## src/rtl/arith_result_fifo.sv

```systemverilog
// First-word-fall-through result buffer behind arithmetic_unit, with running
// overflow count, sticky overflow flag and wrapping signed sum of accepted entries.
module arith_result_fifo #(
   parameter int WIDTH = 4,
   parameter int DEPTH = 4,
   parameter int CNT_W = 8,
   parameter int ACC_W = 8
) (
   input  logic                   clk,
   input  logic                   rst,
   input  logic                   in_valid,
   output logic                   in_ready,
   input  logic [WIDTH-1:0]       in_q,
   input  logic                   in_ov,
   output logic                   out_valid,
   input  logic                   out_ready,
   output logic [WIDTH-1:0]       out_q,
   output logic                   out_ov,
   output logic [$clog2(DEPTH):0] count,
   output logic [CNT_W-1:0]       ov_count,
   output logic                   ov_sticky,
   output logic [ACC_W-1:0]       sum,
   input  logic                   clr_stats
);
   localparam int AW = $clog2(DEPTH);
   localparam int CW = AW + 1;

   logic [WIDTH-1:0]        r_mem_q  [DEPTH];
   logic                    r_mem_ov [DEPTH];
   logic [AW-1:0]           r_wptr;
   logic [AW-1:0]           r_rptr;
   logic [CW-1:0]           r_count;
   logic [CNT_W-1:0]        r_ov_count;
   logic                    r_ov_sticky;
   logic [ACC_W-1:0]        r_sum;

   logic                    w_full;
   logic                    w_empty;
   logic                    w_push;
   logic                    w_pop;
   logic signed [ACC_W-1:0] w_q_ext;

   assign w_full  = (r_count == CW'(DEPTH));
   assign w_empty = (r_count == '0);
   // A full FIFO refuses a push even if a pop happens in the same cycle.
   assign w_push  = in_valid && !w_full;
   assign w_pop   = out_ready && !w_empty;
   assign w_q_ext = ACC_W'($signed(in_q));

   // Storage needs no reset: the head is masked to zero while empty.
   always_ff @(posedge clk) begin
      if (w_push) begin
         r_mem_q[r_wptr]  <= in_q;
         r_mem_ov[r_wptr] <= in_ov;
      end
   end

   always_ff @(posedge clk or posedge rst) begin
      if (rst) begin
         r_wptr  <= '0;
         r_rptr  <= '0;
         r_count <= '0;
      end else begin
         if (w_push) begin
            r_wptr <= r_wptr + AW'(1);
         end
         if (w_pop) begin
            r_rptr <= r_rptr + AW'(1);
         end
         if (w_push && !w_pop) begin
            r_count <= r_count + CW'(1);
         end else if (w_pop && !w_push) begin
            r_count <= r_count - CW'(1);
         end
      end
   end

   // Clear wins over a same-cycle push; the entry is still stored above.
   always_ff @(posedge clk or posedge rst) begin
      if (rst) begin
         r_ov_count  <= '0;
         r_ov_sticky <= 1'b0;
         r_sum       <= '0;
      end else if (clr_stats) begin
         r_ov_count  <= '0;
         r_ov_sticky <= 1'b0;
         r_sum       <= '0;
      end else if (w_push) begin
         r_sum <= r_sum + w_q_ext;
         if (in_ov) begin
            r_ov_sticky <= 1'b1;
            if (r_ov_count != '1) begin
               r_ov_count <= r_ov_count + CNT_W'(1);
            end
         end
      end
   end

   always_comb begin
      in_ready  = !w_full;
      out_valid = !w_empty;
      out_q     = '0;
      out_ov    = 1'b0;
      if (!w_empty) begin
         out_q  = r_mem_q[r_rptr];
         out_ov = r_mem_ov[r_rptr];
      end
   end

   assign count     = r_count;
   assign ov_count  = r_ov_count;
   assign ov_sticky = r_ov_sticky;
   assign sum       = r_sum;

endmodule

```

## config.mk

```make
export PLATFORM = ihp-sg13g2
export DESIGN_NAME = arith_result_fifo
export DESIGN_NICKNAME = d
export VERILOG_FILES = /design/src/rtl/arith_result_fifo.sv
export SDC_FILE = /design/constraint.sdc
export NUM_CORES = 1
export LEC_CHECK = 0
export ABC_AREA = 1
export BUFFER_PORTS_ARGS = -buffer_cell sg13g2_buf_2
export CAP_MARGIN = 20
export CORE_MARGIN = 20
export CORE_UTILIZATION = 60
export DETAILED_ROUTE_END_ITERATION = 7
export GPL_TIMING_DRIVEN = 0
export PLACE_DENSITY = 0.94
export SLEW_MARGIN = 15
export SYNTH_ARGS = -nofsm -noshare
export SYNTH_HDL_FRONTEND = slang
export SYNTH_SLANG_ARGS = --single-unit
```

## constraint.sdc

```tcl
create_clock -name clk -period 1.69 [get_ports clk]
set_input_delay 0.2535 -clock clk [delete_from_list [all_inputs] [get_ports clk]]
set_output_delay 0.2535 -clock clk [all_outputs]
set_load 0.005 [all_outputs]
```

==> results of run 1 <==
[synth_stat cells, types with 2 or more instances]
cell      count  area, µm²
buf_1         4      29.03
nand2_1      46      333.8
dfrbpq_1     44       2156
inv_1        29      157.9
nor2_1       16      116.1
nor2_2        4      43.55
a21oi_2       2      29.03
a21oi_1      18      163.3
xor2_1        5      72.58
nand2b_1     13      117.9
nor3_1        4      36.29
o21ai_1      39      353.8
nor2b_1       4      36.29
nor2b_2       2      25.40
xnor2_1       5      72.58
nand2_2      10      108.9
nand3_1      18      163.3
[worst max-delay path, stage by stage, from the launching register on]
cell and delay [ns]:
dfrbpq_2 0.24, inv_2 0.09, buf_1 0.12, buf_1 0.18, nand2b_1 0.08, nand3_1 0.08
a21oi_1 0.11, buf_2 0.10
[timing repair]
action / 4_1_cts / 5_1_grt
resized for setup: 0 / 2
hold endpoints to repair: 0 / 0
endpoints found under the setup margin: 0 / 4
[worst paths after layout]
path	from	to	slack, ns
max	r_rptr[0]$_DFFE_PP0P_	out_q[0]	0.20
min	clr_stats	ov_sticky$_DFFE_PP0P_	0.21
max reg2reg	count[0]$_DFFE_PP0P_	ov_count[3]$_DFFE_PP0P_	0.40
min reg2reg	r_mem_q[1][3]$_DFFE_PP_	r_mem_q[1][3]$_DFFE_PP_	0.29
max in group asynchronous	rst	ov_count[7]$_DFFE_PP0P_	0.56
min in group asynchronous	rst	r_wptr[1]$_DFFE_PP0P_	0.29
[stage by stage]
stage	power [mW]	area [µm²]	utilization (%)	setup WS (ns)
after detailed placement	2.975	4630	71.07	0.2840
after CTS	3.416	4783	73.41	0.02205
after global routing	3.615	4786	73.46	0.05476
after floorplan	2.610	4240	-	0.5864
final	3.407	4786	73.46	0.1992
after global placement	2.892	4558	69.95	0.4174
[kinds of logic (layout without fill, tap and decap cells)]
| kind of cell | Yosys count | after routing | synth area share [%] |
|---|---|---|---|
| AND/OR/NAND/NOR | 121 | 121 | 25.12 |
| other | 1 | 20 | 0.1769 |
| AO/OA/AOI/OAI | 59 | 59 | 13.31 |
| buffers and inverters | 35 | 93 | 5.307 |
| XOR/XNOR | 10 | 10 | 3.538 |
| flip-flops | 44 | 44 | 52.54 |
[power by group]
group | internal, mW | total (mW) | switching, mW
Sequential | 1.87 | 2.03 | 0.155
Combinational | 0.412 | 0.936 | 0.524
Clock | 0.203 | 0.442 | 0.239
[sequential cells by signal (all words and copies together) (netlist names)]
| signal | flops |
|---|---|
| r_rptr | 2 |
| count | 3 |
| r_wptr | 2 |
| r_mem_q | 16 |
| ov_sticky | 1 |
| r_mem_ov | 4 |
| ov_count | 8 |
| sum | 8 |
[area by class of cell]
type,count,area (µm²)
repair buffers,45,390.1
fillers,298,1729
flip-flops and latches,44,2157
multi-input cells,190,1722
clock buffers,9,130.6
tie cells,20,145.2
inverters,30,166.9
plain buffers,5,52.62
clock inverters,4,21.77
[routing by layer]
layer   vias up  GRT usage (%)  part of all wire [%]  wire [µm]
Metal1     1043              -                     -          -
Metal2      868          20.58                    57       4442
Metal3       54          10.12                    38       3000
Metal4        0         0.1545                   4.5        351
Metal5        -              0                     0          0
==> flow_metrics.tcl, run 1 <==
set metrics [dict create \
    tightest_slew_ns 0.2618 \
    drv_slew 0 \
    drt-initial-drc-count 107 \
    portBuffers 35 \
    path_class "register to output pin" \
    irDropWorstVdd_mv 6.505 \
    grt_first_pass_wirelength_um 12510 \
    max_freq_mhz 670.8 \
    p_leak_nw 135.5 \
    setup_tns_ns 0 \
    ant_nets 0 \
    final_common_cell "nand2_1" \
    finalNetCount 355 \
    dieArea_mm2 0.01505 \
    drtPass1Iterations 4 \
    yosysSeqAreaShare_pct 52.54 \
    hold_viol 0 \
    rsz0062_at_grt "no" \
    start_util_pct 62.96 \
    synth_ff_type "dfrbpq_1" \
    layout.cells.non_filler 347 \
    fp.dieW_um 122.7 \
    critical_path.max_fanout 8 \
    timing.critical_path.to_type "output pin" \
    antenna_found_initial 0 \
    num_io_pins 37 \
    drc 0 \
    hp-class "input port to register" \
    min_period_ns 1.491 \
    relSlewSlack_pct 89.56 \
    clk_latency_ns 0.23 \
    clock_path_buffers 2 \
    cts-buffers-inserted 9 \
    cts.sinks 44 \
    vias 1965 \
    syn_area_mm2 0.004102 \
    dp_cells 334 \
    synth_seq_cells 44 \
    hold_depth 2 \
    rr_worst_depth 10 \
    powerDensity_mw_per_mm2 711.9 \
    grt_pass1_vias 2015 \
    arrival_ns 1.24 \
    grt.total_usage_pct 7.368 \
    holdWs_ns 0.2117 \
    setup_violations 0 \
    via_per_inst 5.663 \
    status "completed" \
    worstPathRequired_ns 1.44 \
    grt_max_degree 9 \
    grt_overflow 0 \
    cts_setup_buffers 0 \
    routed_wl_um 7794 \
    clk_pin_slew_worst_paths_ns 0.05 \
    syn_avg_cell_area_um2 15.19 \
    well_tap_count 0 \
    final_cell_mix "46 x nand2_1, 43 x dfrbpq_1, 39 x o21ai_1" \
    worstSetupStartpointType "register" \
    cts_tree "done" \
    drv_fanout 0 \
    skew_ns 0.003941 \
    ys_types 24 \
    timing.final.crit_share_pct 88.21 \
    ctsHtreeMaxLevel 3 \
    globalplace.congestion 0.5027 \
    hpwl_um 5916 \
    wl_per_cell_um 22.46 \
    fp-row-count 21 \
    die_h_um 122.7 \
    core_area_mm2 0.006516 \
    cap_violations 0 \
    diodes 0 \
    syn2layout_area_growth_pct 16.67 \
    drive_gt1_share_pct 19.31 \
    yosys_warnings 1 \
    cts-root-buf "buf_4" \
    cts_hold_buf 0 \
    synth_cells 270 \
]
Note: power is estimated with default switching activity, not from simulation.
==> run 2: changes to the inputs <==
==> constraint.sdc (replaced) <==
create_clock -name clk -period 1.69 [get_ports clk]
set_input_delay 0.169 -clock clk [delete_from_list [all_inputs] [get_ports clk]]
set_output_delay 0.169 -clock clk [all_outputs]
set_load 0.005 [all_outputs]
==> run 2 against run 1 <==
Setup slack gained 0.0048 ns. Fmax rose by 0.33%. Clock power about the same. Worst hold slack lost 0.086 ns. Largest power group unchanged. Largest cell class unchanged. Highest routed layer unchanged. Clock skew grew 0.00091 ns. Non-clock buffer count unchanged. Critical path depth did not move. Count of clock-buffer cells in the layout did not move. Sequential power is essentially flat. Wire length decreased by 0.90%. Cell area about the same. First-iteration DRC count is 4.7% lower. Critical path type unchanged.
==> flow_metrics.tcl, run 2 (synthesis results as in run 1) <==
set metrics [dict create \
    cts_tree "done" \
    cts_setup_buffers 0 \
    r2r-start "count[0]$_DFFE_PP0P_" \
    wl_metal4_um 303 \
    swShare_pct 26.84 \
    timing.critical_path.to_type "output pin" \
    grt_max_degree 9 \
    intPower_mw 2.487 \
    fin_util_pct 73.43 \
    cp_slowest_cell "dfrbpq_1" \
    largest_register "r_mem_q" \
    syn2layout_area_growth_pct 16.63 \
    timing.rr.end "ov_count[3]$_DFFE_PP0P_" \
    ant_nets 0 \
    critical_path.max_fanout 8 \
    slowest_delay_ns 0.28 \
    wl_metal2_um 4423 \
    rsz0062_at_grt "no" \
    clock_path_buffers 2 \
    finalNetCount 355 \
    path_class "register to output pin" \
    hpwl_um 5916 \
    drv_fanout 0 \
    fp.dieW_um 122.7 \
    grt_overflow 0 \
    wl_metal3_um 2996 \
    regToRegSetupSlack_ns 0.40 \
    routed_wl_um 7724 \
    diodes 0 \
    via_per_inst 5.620 \
    clk_latency_ns 0.23 \
    drt-initial-drc-count 102 \
    hp-start "clr_stats" \
    dieArea_mm2 0.01505 \
    grt.total_usage_pct 7.368 \
    drv_slew 0 \
    cts-buffers-inserted 9 \
    final_cell_mix "46 x nand2_1, 44 x dfrbpq_1, 39 x o21ai_1" \
    power_switching_mw 0.9121 \
    fp-row-count 21 \
    globalplace.congestion 0.5027 \
    drtPass1Iterations 4 \
    core_area_mm2 0.006516 \
    pwr-share-seq_pct 59.6 \
    die_h_um 122.7 \
    clk_pin_slew_worst_paths_ns 0.05 \
    critical_path.endpoint "out_q[0]" \
    ctsHtreeMaxLevel 3 \
    hold_viol 0 \
    dpl_worst_slack_ns 0.3685 \
    final_common_cell "nand2_1" \
    dpl_cell_area_mm2 0.004630 \
    timing.final.crit_share_pct 87.93 \
    hold_depth 2 \
    setup_tns_ns 0 \
    fin_area_mm2 0.004785 \
    p_clk_share_pct 12.9 \
    pwr-share-comb_pct 27.5 \
    drive_gt1_share_pct 19.02 \
    powerDensity_mw_per_mm2 710.4 \
    crit_chain "inv_2, buf_1, buf_1, nand2b_1, nand3_1, a21oi_1, buf_2" \
    cp_top_family "buffers and inverters" \
    cts_hold_buf 0 \
    setup_violations 0 \
    relSlewSlack_pct 89.56 \
    num_io_pins 37 \
    worstSetupStartpointType "register" \
    min_period_ns 1.486 \
    wl_per_cell_um 22.26 \
    skew_ns 0.004849 \
    setup_ws_ns 0.2040 \
    irDropWorstVdd_mv 6.521 \
    drc 0 \
    p_leak_nw 135.4 \
    crit_start "r_rptr[0]$_DFFE_PP0P_" \
    cap_violations 0 \
    vias 1950 \
    path_common_cell "buf_1" \
    hp-class "input port to register" \
    arrival_ns 1.32 \
    grt_pass1_vias 2015 \
    antenna_found_initial 0 \
    grt_first_pass_wirelength_um 12510 \
    worstPathRequired_ns 1.52 \
    max_freq_mhz 673.0 \
    largest_reg_flops 16 \
    tightest_slew_ns 0.2618 \
    rr_worst_depth 10 \
    status "completed" \
    start_util_pct 62.96 \
    cp.depth 7 \
    p_total_mw 3.399 \
    critPathBufInv 4 \
    cts.sinks 44 \
    cts-root-buf "buf_4" \
    well_tap_count 0 \
    portBuffers 35 \
]
run 2: changes by cell type in the layout (fill, tap and decap cells not counted):
cell,delta
dfrbpq_2,-1
dfrbpq_1,+1
run 2: final cells by class:
class / instances / area [µm²]
tie cells: 20 / 145.2
inverters: 30 / 166.9
plain buffers: 5 / 52.62
multi-input cells: 190 / 1722
clock buffers: 9 / 130.6
fillers: 298 / 1731
clock inverters: 4 / 21.77
repair buffers: 45 / 390.1
flip-flops and latches: 44 / 2156
run 2: what timing repair did:
| item | in CTS | in global routing |
|---|---|---|
| endpoints found under the hold margin | 0 | 0 |
| resized for setup | 0 | 1 |
| setup endpoints to repair | 0 | 3 |
run 2: power by group through the flow:
stage	combinational (mW)	clock [mW]	sequential [mW]
floorplan	0.610	0	2.00
global placement	0.860	0	2.03
detailed placement	0.928	0	2.05
CTS	0.939	0.448	2.03
global route	1.06	0.486	2.06
finish	0.934	0.439	2.03
run 2: per-layer routing:
| layer | global-route usage, % | share of wire [%] | vias up |
|---|---|---|---|
| Metal1 | - | - | 1041 |
| Metal2 | 20.58 | 57 | 866 |
| Metal3 | 10.12 | 39 | 43 |
| Metal4 | 0.1545 | 3.9 | 0 |
| Metal5 | 0 | 0 | - |
run 2: through the flow:
stage	hold slack [ns]	instances
2_1_floorplan	0.2217	289
3_3_place_gp	0.2711	324
3_5_place_dp	0.2789	334
4_1_cts	0.1174	347
5_1_grt	0.1158	347
6_report	0.1260	347
run 2: worst min-delay path by stage:
stage,endpoint,slack (ns)
floorplan,ov_sticky$_DFFE_PP0P_,0.22
global placement,r_wptr[0]$_DFFE_PP0P_,0.27
detailed placement,r_mem_q[1][3]$_DFFE_PP_,0.28
CTS,ov_sticky$_DFFE_PP0P_,0.12
global route,ov_count[7]$_DFFE_PP0P_,0.12
finish,ov_sticky$_DFFE_PP0P_,0.13
==> run 3: changes to the inputs <==
--- a/config.mk
+++ b/config.mk
@@ -8,6 +8,7 @@
 export ABC_AREA = 1
 export BUFFER_PORTS_ARGS = -buffer_cell sg13g2_buf_2
 export CAP_MARGIN = 20
+export CORE_ASPECT_RATIO = 0.75
 export CORE_MARGIN = 20
 export CORE_UTILIZATION = 60
 export DETAILED_ROUTE_END_ITERATION = 7
==> run 3 against run 2 <==
Cell area grew 0.11%. Critical endpoint is now out_q[1]. Cell count is 0.29% higher. Wire length decreased by 4.2%. Worst hold slack gained 0.0049 ns.
==> flow_metrics.tcl, run 3 (synthesis results as in run 1) <==
set metrics [dict create \
    timing.critical_path.to_type "output pin" \
    finalNetCount 356 \
    globalplace.congestion 0.4928 \
    num_io_pins 37 \
    timing.final.crit_share_pct 90.66 \
    diodes 0 \
    well_tap_count 0 \
    critical_path.max_fanout 8 \
    cts_resized 0 \
    dieArea_mm2 0.01512 \
    wl_metal2_um 4002 \
    drv_fanout 0 \
    cts_tree "done" \
    power_switching_mw 0.9007 \
    die_h_um 111.6 \
    hold_viol 0 \
    largest_register "r_mem_q" \
    cts.sinks 44 \
    largest_reg_flops 16 \
    ctsHtreeMaxLevel 3 \
    drt-initial-drc-count 68 \
    cts_setup_buffers 0 \
    clk_latency_ns 0.22 \
    cts_hold_buf 0 \
    drtPass1Iterations 4 \
    drv_slew 0 \
    core_area_mm2 0.006467 \
    pwr-share-comb_pct 27.7 \
    fin_area_mm2 0.004790 \
    final-seq-area_mm2 0.002156 \
    final_common_cell "nand2_1" \
    pwr-share-seq_pct 59.7 \
    via_per_inst 5.578 \
    intPower_mw 2.487 \
    hp-class "input port to register" \
    grt_first_pass_wirelength_um 11890 \
    dpl_worst_slack_ns 0.4147 \
    fp-row-count 18 \
    grt_pass1_vias 1992 \
    p_leak_nw 133.1 \
    syn2layout_area_growth_pct 16.76 \
    swShare_pct 26.59 \
    max_freq_mhz 652.6 \
    relSlewSlack_pct 88.72 \
    cts-root-buf "buf_4" \
    vias 1941 \
    setup_tns_ns 0 \
    fp.dieW_um 135.5 \
    drive_gt1_share_pct 18.68 \
    wl_metal3_um 3203 \
    tightest_slew_ns 0.2828 \
    ant_nets 0 \
    multiInputGateArea_mm2 0.001722 \
    final_cell_mix "46 x nand2_1, 44 x dfrbpq_1, 39 x o21ai_1" \
    path_class "register to output pin" \
    cts-buffers-inserted 9 \
    rsz0062_at_grt "no" \
    portBuffers 35 \
    grt_max_degree 9 \
    clock_path_buffers 2 \
    status "completed" \
    wl_metal4_um 190 \
    routed_wl_um 7398 \
    cap_violations 0 \
    clk_pin_slew_worst_paths_ns 0.05 \
    worstPathRequired_ns 1.52 \
    skew_ns 0.005429 \
    p_clk_share_pct 12.6 \
    fillers 283 \
    fin_util_pct 74.07 \
    min_period_ns 1.532 \
    setup_ws_ns 0.1578 \
    grt.total_usage_pct 6.976 \
    worstSetupStartpointType "register" \
    arrival_ns 1.36 \
    grt_overflow 0 \
    start_util_pct 63.44 \
    irDropWorstVdd_mv 16.95 \
    setup_violations 0 \
    dpl_cell_area_mm2 0.004638 \
    antenna_found_initial 0 \
    hpwl_um 5782 \
    powerDensity_mw_per_mm2 707.2 \
    drc 0 \
    wl_per_cell_um 21.26 \
]
-- run 3: final timing paths --
check / startpoint / endpoint / slack [ns] / cells past startpoint
max: r_rptr[0]$_DFFE_PP0P_ / out_q[1] / 0.16 / 7
min: clr_stats / ov_sticky$_DFFE_PP0P_ / 0.13 / 2
max reg2reg: count[0]$_DFFE_PP0P_ / ov_count[2]$_DFFE_PP0P_ / 0.44 / 10
min reg2reg: r_wptr[0]$_DFFE_PP0P_ / r_wptr[0]$_DFFE_PP0P_ / 0.29 / 1
max in group asynchronous: rst / count[0]$_DFFE_PP0P_ / 1.04 / 4
min in group asynchronous: rst / sum[4]$_DFFE_PP0P_ / 0.33 / 3
-- run 3: metal layers --
metal | share of wire (%) | GRT usage, % | up-vias
Metal5 | 0 | 0 | -
Metal4 | 2.6 | 0.3123 | 2
Metal3 | 43 | 10.99 | 35
Metal2 | 54 | 17.36 | 860
Metal1 | - | - | 1044
-- run 3: metrics by stage --
stage / hold slack, ns / std cells / power (mW)
2_1_floorplan: 0.2217 / 289 / 2.610
3_3_place_gp: 0.2711 / 324 / 2.895
5_1_grt: 0.1182 / 348 / 3.575
3_5_place_dp: 0.2777 / 335 / 2.971
6_report: 0.1309 / 348 / 3.387
4_1_cts: 0.1198 / 348 / 3.400
-- run 3: critical path, stage by stage, from the launching register on --
cell and delay, ns:
dfrbpq_1 0.29, inv_1 0.19, buf_1 0.14, buf_1 0.16, nand2b_1 0.07, nand3_1 0.07, a21oi_1 0.11, buf_2 0.10
-- run 3: layout make-up --
class                           instances  share of cell area, %
Multi-Input combinational cell        190                  35.95
Clock buffer                            9                  2.727
Timing Repair Buffer                   46                  8.295
Clock inverter                          4                 0.4545
Buffer                                  5                  1.098
Inverter                               30                  3.447
Sequential cell                        44                  45.00
Tie cell                               20                  3.030
-- run 3: power by group through the flow --
stage,Combinational [mW],Sequential (mW),Clock (mW)
floorplan,0.610,2.00,0
global placement,0.868,2.03,0
detailed placement,0.933,2.04,0
CTS,0.941,2.02,0.437
global route,1.05,2.05,0.475
finish,0.937,2.02,0.428
